## config.mk

```make
export PLATFORM = ihp-sg13g2
export DESIGN_NAME = imem_loader
export DESIGN_NICKNAME = d
export VERILOG_FILES = /design/src/rtl/imem_loader.sv
export SDC_FILE = /design/constraint.sdc
export NUM_CORES = 1
export LEC_CHECK = 0
export ABC_AREA = 1
export BUFFER_PORTS_ARGS = -buffer_cell sg13g2_buf_4
export CAP_MARGIN = 5
export CELL_PAD_IN_SITES_DETAIL_PLACEMENT = 1
export CELL_PAD_IN_SITES_GLOBAL_PLACEMENT = 1
export CORE_UTILIZATION = 38
export CTS_CLUSTER_DIAMETER = 60
export DETAILED_ROUTE_END_ITERATION = 6
export PLACE_DENSITY_LB_ADDON = 0.3
export SETUP_SLACK_MARGIN = 0.02
export SLEW_MARGIN = 0
export SYNTH_ARGS = -nofsm -noshare
export SYNTH_HDL_FRONTEND = slang
export SYNTH_SLANG_ARGS = --single-unit
```

## constraint.sdc

```tcl
create_clock -name clk -period 8.4 [get_ports clk]
set_input_delay 1.68 -clock clk [delete_from_list [all_inputs] [get_ports clk]]
set_output_delay 1.68 -clock clk [all_outputs]
set_load 0.01 [all_outputs]
```

## src/rtl/imem_loader.sv

```systemverilog
// Instruction-memory loader: parses a framed byte stream (count, payload, checksum)
// and writes little-endian 32-bit words into the instruction memory while holding the core.
module imem_loader #(
  parameter int                DEPTH     = 1024,
  parameter int                ALEN      = 32,
  parameter int                XLEN      = 32,
  parameter logic [ALEN-1:0]   BASE_ADDR = '0
) (
  input  logic            clk,
  input  logic            rst,
  input  logic            start,
  input  logic            abort,
  input  logic [7:0]      in_data,
  input  logic            in_valid,
  output logic            in_ready,
  output logic            imem_we,
  output logic [ALEN-1:0] imem_addr,
  output logic [XLEN-1:0] imem_wdata,
  output logic [ALEN-1:0] words_written,
  output logic            busy,
  output logic            done,
  output logic            error,
  output logic            cpu_hold
);

  typedef enum logic [2:0] {
    S_IDLE, S_LEN, S_DATA, S_WRITE, S_CHECK, S_DONE, S_ERROR
  } state_t;

  state_t      state;
  logic [1:0]  bcnt;
  logic [7:0]  csum;
  logic [31:0] len;
  logic [31:0] wbuf;
  logic        acc;
  logic [31:0] len_next;
  logic [31:0] word_next;

  assign acc       = in_valid && in_ready;
  // bytes arrive LSB first, so shifting in from the top leaves them little-endian
  assign len_next  = {in_data, len[31:8]};
  assign word_next = {in_data, wbuf[31:8]};

  always_ff @(posedge clk or posedge rst) begin
    if (rst) begin
      state         <= S_IDLE;
      in_ready      <= 1'b0;
      imem_we       <= 1'b0;
      imem_addr     <= '0;
      imem_wdata    <= '0;
      words_written <= '0;
      busy          <= 1'b0;
      done          <= 1'b0;
      error         <= 1'b0;
      cpu_hold      <= 1'b0;
      bcnt          <= '0;
      csum          <= '0;
      len           <= '0;
      wbuf          <= '0;
    end else begin
      imem_we <= 1'b0;
      if (state == S_IDLE || state == S_DONE || state == S_ERROR) begin
        if (start) begin
          state         <= S_LEN;
          in_ready      <= 1'b1;
          busy          <= 1'b1;
          cpu_hold      <= 1'b1;
          done          <= 1'b0;
          error         <= 1'b0;
          words_written <= '0;
          bcnt          <= '0;
          csum          <= '0;
          len           <= '0;
        end
      end else if (abort) begin
        state    <= S_IDLE;
        in_ready <= 1'b0;
        busy     <= 1'b0;
        cpu_hold <= 1'b0;
        done     <= 1'b0;
        error    <= 1'b0;
      end else begin
        case (state)
          S_LEN: if (acc) begin
            len  <= len_next;
            bcnt <= bcnt + 2'd1;
            if (bcnt == 2'd3) begin
              if (len_next > 32'(DEPTH)) begin
                state    <= S_ERROR;
                in_ready <= 1'b0;
                busy     <= 1'b0;
                cpu_hold <= 1'b0;
                error    <= 1'b1;
              end else if (len_next == 32'd0) begin
                state <= S_CHECK;
              end else begin
                state <= S_DATA;
              end
            end
          end
          S_DATA: if (acc) begin
            wbuf <= word_next;
            csum <= csum + in_data;
            bcnt <= bcnt + 2'd1;
            if (bcnt == 2'd3) begin
              state      <= S_WRITE;
              in_ready   <= 1'b0;
              imem_we    <= 1'b1;
              imem_addr  <= BASE_ADDR + {words_written[ALEN-3:0], 2'b00};
              imem_wdata <= XLEN'(word_next);
            end
          end
          S_WRITE: begin
            words_written <= words_written + 1'b1;
            in_ready      <= 1'b1;
            state         <= (words_written == ALEN'(len - 32'd1)) ? S_CHECK : S_DATA;
          end
          S_CHECK: if (acc) begin
            in_ready <= 1'b0;
            busy     <= 1'b0;
            cpu_hold <= 1'b0;
            if (in_data == csum) begin
              state <= S_DONE;
              done  <= 1'b1;
            end else begin
              state <= S_ERROR;
              error <= 1'b1;
            end
          end
          default: state <= S_IDLE;
        endcase
      end
    end
  end

endmodule

```

# Word level (Yosys, flattened, before mapping)

Cells that the tools add are included.

$add $sub $neg: 4
Reductions and logical operators: 27
Equal/unequal tests: 18
Bitwise gates (word level): 2
Order comparisons: 1
Mux-type cells: 63

Operator list:

| cell                                                                               | count |
|---|---|
| 32-bit 2-to-1 mux                                                                  | 8 |
| 8-bit 2-to-1 mux                                                                   | 5 |
| 3-bit 2-to-1 mux                                                                   | 11 |
| 32-bit by 1-bit adder with 32-bit output (second input constant)                   | 1 |
| 32-bit equality test                                                               | 1 |
| 32-bit by 11-bit greater-than comparator with 1-bit output (second input constant) | 1 |
| 32-bit logical NOT                                                                 | 1 |
| 32-bit by 1-bit subtractor with 32-bit output (second input constant)              | 1 |
| 1-bit 2-to-1 mux                                                                   | 29 |
| 4-bit inequality test (second input constant)                                      | 7 |
| 4-bit AND reduction                                                                | 5 |
| 2-bit 2-to-1 mux                                                                   | 6 |
| 3-bit one-hot mux with 4 select lines                                              | 1 |
| 6-bit AND reduction                                                                | 2 |
| 2-bit nonzero test                                                                 | 5 |
| 3-bit equality test (second input constant)                                        | 3 |
| 3-bit nonzero test                                                                 | 3 |
| 8-bit adder                                                                        | 1 |
| 8-bit equality test                                                                | 1 |
| 8-bit AND reduction                                                                | 1 |
| 7-bit AND reduction                                                                | 1 |
| 3-bit by 2-bit equality test with 1-bit output (second input constant)             | 2 |
| 6-bit nonzero test                                                                 | 1 |
| 5-bit AND reduction                                                                | 1 |
| other kinds (14)                                                                   | 17 |

Output and inout port bits: 102
Input bits: 13
Bits in registers: 176

# Logic depth before layout (Yosys ltp)

Gate-level depths: netlist (run 1).

Depth after elaboration: 8
Mapped depth: 22
Mapped depth without buffers: 22

# Least setup slack after synthesis (run 1)

Ideal clock, no wire load.

Path kind: input -> register
Start: input port in_data[1]
End: register csum[7]
Stages on the path: 16
Buffers on the path: 0
Arrival time: 2845 ps
Required time: 8271 ps
Path slack: 5426 ps
Cells stage by stage: xor2_1 nand3_1 o21ai_1 nand2_1 o21ai_1 nand2_1 o21ai_1 nand2_1 o21ai_1 nand2_1 o21ai_1 nand2_1 o21ai_1 nand2b_1 nand3_1 o21ai_1

Longest elaborated chain between the ends: 5

RTL lines:

| item                 | line | text |
|---|---|---|
| start, declared      | 13   | `input logic [7:0] in_data,` |
| 8-bit adder          | 103  | `csum <= csum + in_data;` |
| 8-bit 2-to-1 mux     | 101  | `S_DATA: if (acc) begin` |
| 8-bit 2-to-1 mux     | 83   | `case (state)` |
| 8-bit 2-to-1 mux     | 75   | `end else if (abort) begin` |
| 8-bit 2-to-1 mux     | 62   | `if (state == S_IDLE \|\| state == S_DONE \|\| state == S_ERROR) begin` |
| end signal, assigned | 103  |  |
| end, declared        | 32   | `logic [7:0] csum;` |

No other way between the ends. The select of a mux whose other input is x is not followed.
A chain may end at the register's enable or synchronous reset.

# Worst setup path in the final report (run 1)

Start: input port start
End: register words_written[1]

Longest elaborated chain between the ends: 2

RTL lines:

| item                            | line | text |
|---|---|---|
| start, declared                 | 11   | `input logic start,` |
| 2-bit inequality test (no line) | n/a  |  |
| 3-bit AND reduction (no line)   | n/a  |  |
| end signal, assigned            | 114  | `words_written <= words_written + 1'b1;` |
| end, declared                   | 19   | `output logic [ALEN-1:0] words_written,` |

No other way between the ends.

==> reports/metrics.cfg, run 1 <==
[run_status]
status=complete, but fails checks
violations=max-fanout violations

[finish]
area_growth_pct=21.4
stdcell_count=1184
final_nets=1191
antenna_cells=0
final_core_util_pct=47.1
drive_above_1_share_pct=16.6
n_fill_cell=2693

[synthesis]
synth_area_leaders=dfrbpq_1, nand2_1, o21ai_1, nor2_1, a21oi_1
syn_area_um2=15200
ys_seq_area_share_pct=54.0
yosys_warnings=1
synth_area_per_cell_um2=15.4
synth.distinct_cells=34
synth-seq-cells=168
yosysTopAreaCell=dfrbpq_1
ys_top_cells_by_count=nand2_1, dfrbpq_1, inv_1
synth_top_area_share_pct=54.0
synthCells=988
synthFlopType=dfrbpq_1
synth_most_common_cell=nand2_1

[hold_path]
worstHoldStart=wbuf[25]
hold_path_class=reg -> reg
hold_path_end=wbuf[25]
min_path_cells=2

[placed_design]
place_ws_ps=5010
placed_cells=1127
dpl.hpwl_mm=25.8
gp_congestion=0.515
portBuffers=112

[sta]
grt_setup_unrepaired=false
slew_headroom_pct=79.6
tns_ps=0
finalSetupViolCount=0
min_period_over_period_pct=35.6
fmax_mhz=334
worst_slack_ps=5410
tightestPinTransition_ps=511
drv_fanout=1
fin_crit_ps=2990
fin_skew_ps=6.08
hold_viol=0
slew_viol_final=0

[detailed_routing]
wl_per_cell_um=27.8
metal4_wirelength_um=434
vias=6993
drc_errors=0
wirelength_metal2_mm=18.0
via_per_inst=5.91
dr.pass1.iters=4
postRouteAntennaNets=0
wl_metal3_mm=14.6
top_layer=Metal4
drtIter0Drc=254
routed_wl_mm=33.0

[floorplan]
core_area_um2=39200
ios=115
die_width_um=235
dieHeight_um=235
taps=0
die_area_um2=55300
start_util_pct=38.8
rows=52

[worst_setup_path]
endpoint_kind=flip-flop
r2r-end=words_written[1]
r2r_slack_ps=5870
worst_r2r_path_depth=11
max_stage_delay_ps=400
path_max_fanout=8
crit_chain=buf_4 > inv_1 > nor2_1 > nor2_1 > inv_2 > buf_1 > buf_1 > a21oi_1 > nor3_1
worstSetupPathType=in -> reg
required_ps=8640
cp.arrival_ps=3230
startpoint_type=primary input
r2r_start=state[2]
critPathSlowestCell=nor2_1

[pwr]
leakage_nw=1300
p_total_mw=2.63
peakVddDrop_mv=3.35
power_density_nw_per_um2=142

[clock_tree]
cts_num_sinks=168
clkTransAtPathRegs_ps=30
postCtsHoldBufs=0
clk_path_buf_depth=3
htreeDepth=5
cts_tree=built
ctsRootBufferMaster=buf_8
insertion_delay_ps=370
cts_resized=0
post-cts-setup-buffers=0
cts_buffers=49

[grt]
antenna_found_initial=0
grt_pass1_vias=7633
grt_start_max_net_pins=17
grt_use_total_pct=8.01
grt_pass1_wl_mm=52.0
globalRoute.totalOverflow=0

[run]
maxCapViolations=0

-- worst max path at each step --
stage | startpoint | to | slack [ps] | depth (start not counted)
6_report | start | words_written[1] | 5410 | 9
5_1_grt | start | words_written[1] | 5280 | 9
4_1_cts | start | words_written[1] | 5420 | 9
3_5_place_dp | start | words_written[1] | 5010 | 9
3_3_place_gp | start | words_written[1] | 5070 | 9
2_1_floorplan | rst | bcnt[0] | 3660 | 1
-- final cells by class --
cell class	count	area [µm²]	area share, %
flip-flops and latches	168	8230	44.5
multi-input cells	645	5820	31.5
repair buffers	180	2120	11.5
clock buffers	49	1500	8.13
inverters	132	764	4.13
clock inverters	8	43.5	0.235
tie cells	2	14.5	0.0785
-- cell families (layout without fill, tap and decap cells) --
| group | after synthesis | in the layout | share of synthesized area, % |
|---|---|---|---|
| mux | 10 | 10 | 1.19 |
| compound gates | 193 | 193 | 11.6 |
| other cells | 1 | 2 | 0.0476 |
| xor+xnor | 36 | 36 | 3.43 |
| buf+inv | 174 | 369 | 7.74 |
| simple gates | 406 | 406 | 21.9 |
| flops | 168 | 168 | 54.0 |
-- worst max-delay path: cells and delay by family --
kind / cells / cell delay [ps]
simple gates: 3 / 850
buf+inv: 5 / 600
compound gates: 1 / 100
-- sequential cells by signal (all words and copies together), names as in the netlist --
name,flops
done,1
len,32
words_written,32
in_ready,1
state,3
csum,8
imem_we,1
error,1
wbuf,24
imem_wdata,32
cpu_hold,1
bcnt,2
imem_addr,30
-- placed cells by master, fill, tap and decap left out --
cell      Yosys  final
nor3_2        7      7
inv_1       125    133
inv_2         4      4
nand3b_1      2      2
nor2_1      102    102
a21oi_1      76     76
inv_8         3      3
nand4_1      10     10
nand2b_2      1      1
buf_4         5    112
tielo         1      2
and2_1        1      1
mux2_1       10     10
nor4_1        5      5
nand2_1     176    176
buf_16        1     16
a22oi_1       4      4
buf_8         2     33
nor4_2        2      2
o21ai_1     110    110
nor2b_1       7      7
nand3_1      38     38
xor2_1        8      8
a21o_1        1      1
and3_1        4      4
nor3_1       25     25
a221oi_1      2      2
buf_1        32     68
nand2_2      10     10
nor2_2        9      9
nand2b_1      7      7
xnor2_1      28     28
dfrbpq_1    168    168
-- power by group --
| group | internal [mW] | switching [mW] |
|---|---|---|
| clock | 0.567 | 0.267 |
| sequential | 1.29 | 0.0674 |
| combinational | 0.185 | 0.255 |
| total | 2.04 | 0.590 |
-- per-stage QoR --
step,area [µm²],hold WS (ps)
final,18500,288
after global routing,18500,314
after CTS,18500,289
after detailed placement,16900,281
after global placement,16900,277
after floorplan,15200,268
-- routing by layer --
layer / vias to the layer above / GRT usage [%]
Metal4: 0 / 0
Metal5: - / 0
Metal1: 3700 / -
Metal2: 3230 / 19.8
Metal3: 63 / 12.9
Note: power is estimated with default switching activity, not from simulation.
==> run 2: changes to the inputs <==
==> constraint.sdc (replaced) <==
create_clock -name clk -period 2.61 [get_ports clk]
set_input_delay 0.522 -clock clk [delete_from_list [all_inputs] [get_ports clk]]
set_output_delay 0.522 -clock clk [all_outputs]
set_load 0.01 [all_outputs]
==> run 2 against run 1 <==
  * The flow still finishes with violations (max-fanout violations)
  * Non-clock buffer count up 9
  * Final cell count up 0.76%
  * Utilization up 0.22 points
  * Worst hold slack worse by 1.6 ps
  * Routed wire length up 2.4%
  * Clock skew up 2.7 ps
==> reports/metrics.cfg, run 2 (synthesis gave the netlist of run 1 again) <==
[run_status]
status=complete, but fails checks
violations=max-fanout violations

[worst_setup_path]
required_ps=2860  ; -5780 ps
critPathSlowestCell=dfrbpq_1
crit_chain=inv_8 > nor3_2 > nand2_2 > nor4_2 > nand3_1 > nor2_2 > nand2_2 > nor2_2 > nand2_2 > nor2_2 > nand2_2 > nor2_2 > nand4_1 > nor2_2 > nand4_1 > nand2_1 > nand2_1 > nor2_1
crit_family=simple AND/OR/NAND/NOR gates
cp.arrival_ps=2530  ; -700 ps
crit_buf_inv=1  ; -4
startpoint_type=flip-flop
endpoint_kind=flip-flop
path_max_fanout=7  ; -1
worstSetupPathType=reg -> reg
cp_common_cell=nor2_2
max_stage_delay_ps=300  ; -100 ps

[grt]
globalRoute.totalOverflow=0  ; unchanged
grt_pass1_vias=7555  ; -1.0%
use_metal2_pct=20.0  ; +0.23 points
antenna_found_initial=0  ; unchanged
grt_pass1_wl_mm=52.3  ; +0.50%
use_metal3_pct=13.2  ; +0.28 points
grt_start_max_net_pins=17  ; unchanged
grt_use_total_pct=8.15  ; +0.14 points
gr-usage-metal4_pct=0.0551  ; +0.055 points
busiest_layer=Metal2

[sta]
fin_skew_ps=8.80  ; +2.72 ps
hold_viol=0  ; unchanged
slew_viol_final=0  ; unchanged
tns_ps=0  ; unchanged
fin_crit_ps=2280
tightestPinTransition_ps=517  ; +6.33 ps
finalSetupViolCount=0  ; unchanged
grt_setup_unrepaired=false
fmax_mhz=438
slew_headroom_pct=79.4  ; -0.25 points
worst_slack_ps=329  ; -5080 ps
whs_ps=286  ; -1.64 ps
drv_fanout=1  ; unchanged
min_period_over_period_pct=87.4

[clock_tree]
insertion_delay_ps=370  ; about the same
cts_buffers=49  ; unchanged
cts_num_sinks=168  ; unchanged
post-cts-setup-buffers=0  ; unchanged
htreeDepth=5  ; unchanged
clk_path_buf_depth=3  ; unchanged
ctsRootBufferMaster=buf_8
postCtsHoldBufs=0  ; unchanged
cts_tree=built
clkTransAtPathRegs_ps=30  ; about the same
cts_resized=0  ; unchanged

[finish]
antenna_cells=0  ; unchanged
drive_above_1_share_pct=17.3  ; +0.63 points
layout_commonest_cell=nand2_1
fin_area_um2=18600  ; +0.47%
area_growth_pct=22.0
final_nets=1200  ; +0.76%
final_cell_mix=nand2_1, dfrbpq_1, inv_1, buf_4, o21ai_1
stdcell_count=1193  ; +0.76%
final_core_util_pct=47.3  ; +0.22 points
largest_registers=imem_wdata x32, len x32, words_written x32

[detailed_routing]
postRouteAntennaNets=0  ; unchanged
drtIter0Drc=269  ; +5.9%
wl_per_cell_um=28.3  ; +1.7%
drc_errors=0  ; unchanged
vias=7024  ; +0.44%
routed_wl_mm=33.8  ; +2.4%
dr.pass1.iters=4  ; unchanged
via_per_inst=5.89  ; -0.31%

[run]
maxCapViolations=0  ; unchanged

[placed_design]
dpl.hpwl_mm=26.6  ; +3.2%
placed_cells=1136  ; +0.80%
portBuffers=112  ; unchanged
placedInstanceArea_um2=17000  ; +0.51%
place_ws_ps=329  ; -4680 ps
gp_congestion=0.511  ; -0.85%

[pwr]
leakage_nw=1300  ; -0.58%
power_density_nw_per_um2=456  ; +220%
p_total_mw=8.48  ; +220%
peakVddDrop_mv=7.48  ; +120%

[floorplan]
die_width_um=235  ; unchanged
dieHeight_um=235  ; unchanged
start_util_pct=38.8  ; unchanged
ios=115  ; unchanged
taps=0  ; unchanged
die_area_um2=55300  ; unchanged
rows=52  ; unchanged
core_area_um2=39200  ; unchanged

[hold_path]
hold_path_class=reg -> reg

## run 2: cell types whose count changed in the layout (fill, tap and decap cells not counted), sizes merged
| cell | delta |
|---|---|
| buf | +9 |
## run 2: area by class of cell
type	count	area [µm²]
Inverter	132	766
Clock inverter	8	43.5
Multi-Input combinational cell	645	5820
Clock buffer	49	1500
Fill cell	2713	20700
Sequential cell	168	8230
Tie cell	2	14.5
Timing Repair Buffer	189	2200
## run 2: worst min-delay path, cell delays in order, from the launching register on
cell	delay (ps)
dfrbpq_1	170
nand2_1	40
o21ai_1	40
## run 2: where the power goes
group	total, mW	switching, mW	internal [mW]
registers	4.35	0.212	4.14
logic	1.45	0.847	0.602
clock network	2.68	0.852	1.83
total	8.48	1.91	6.57
## run 2: worst paths after layout
path | slack, ps | endpoint | depth (start not counted) | start
setup / recovery | 330 | words_written[31] | 18 | words_written[0]
hold reg to reg | 290 | wbuf[17] | 2 | wbuf[17]
setup reg to reg | 330 | words_written[31] | 18 | words_written[0]
hold / removal | 290 | wbuf[17] | 2 | wbuf[17]
min in group asynchronous | 620 | words_written[15] | 3 | rst
max in group asynchronous | 1470 | imem_addr[13] | 5 | rst
## run 2: layer usage
layer | share of wire, % | up-vias | routed length [µm]
Metal1 | - | 3745 | -
Metal2 | 54 | 3221 | 18400
Metal3 | 45 | 58 | 15100
Metal4 | 1.0 | 0 | 341
Metal5 | 0 | - | 0
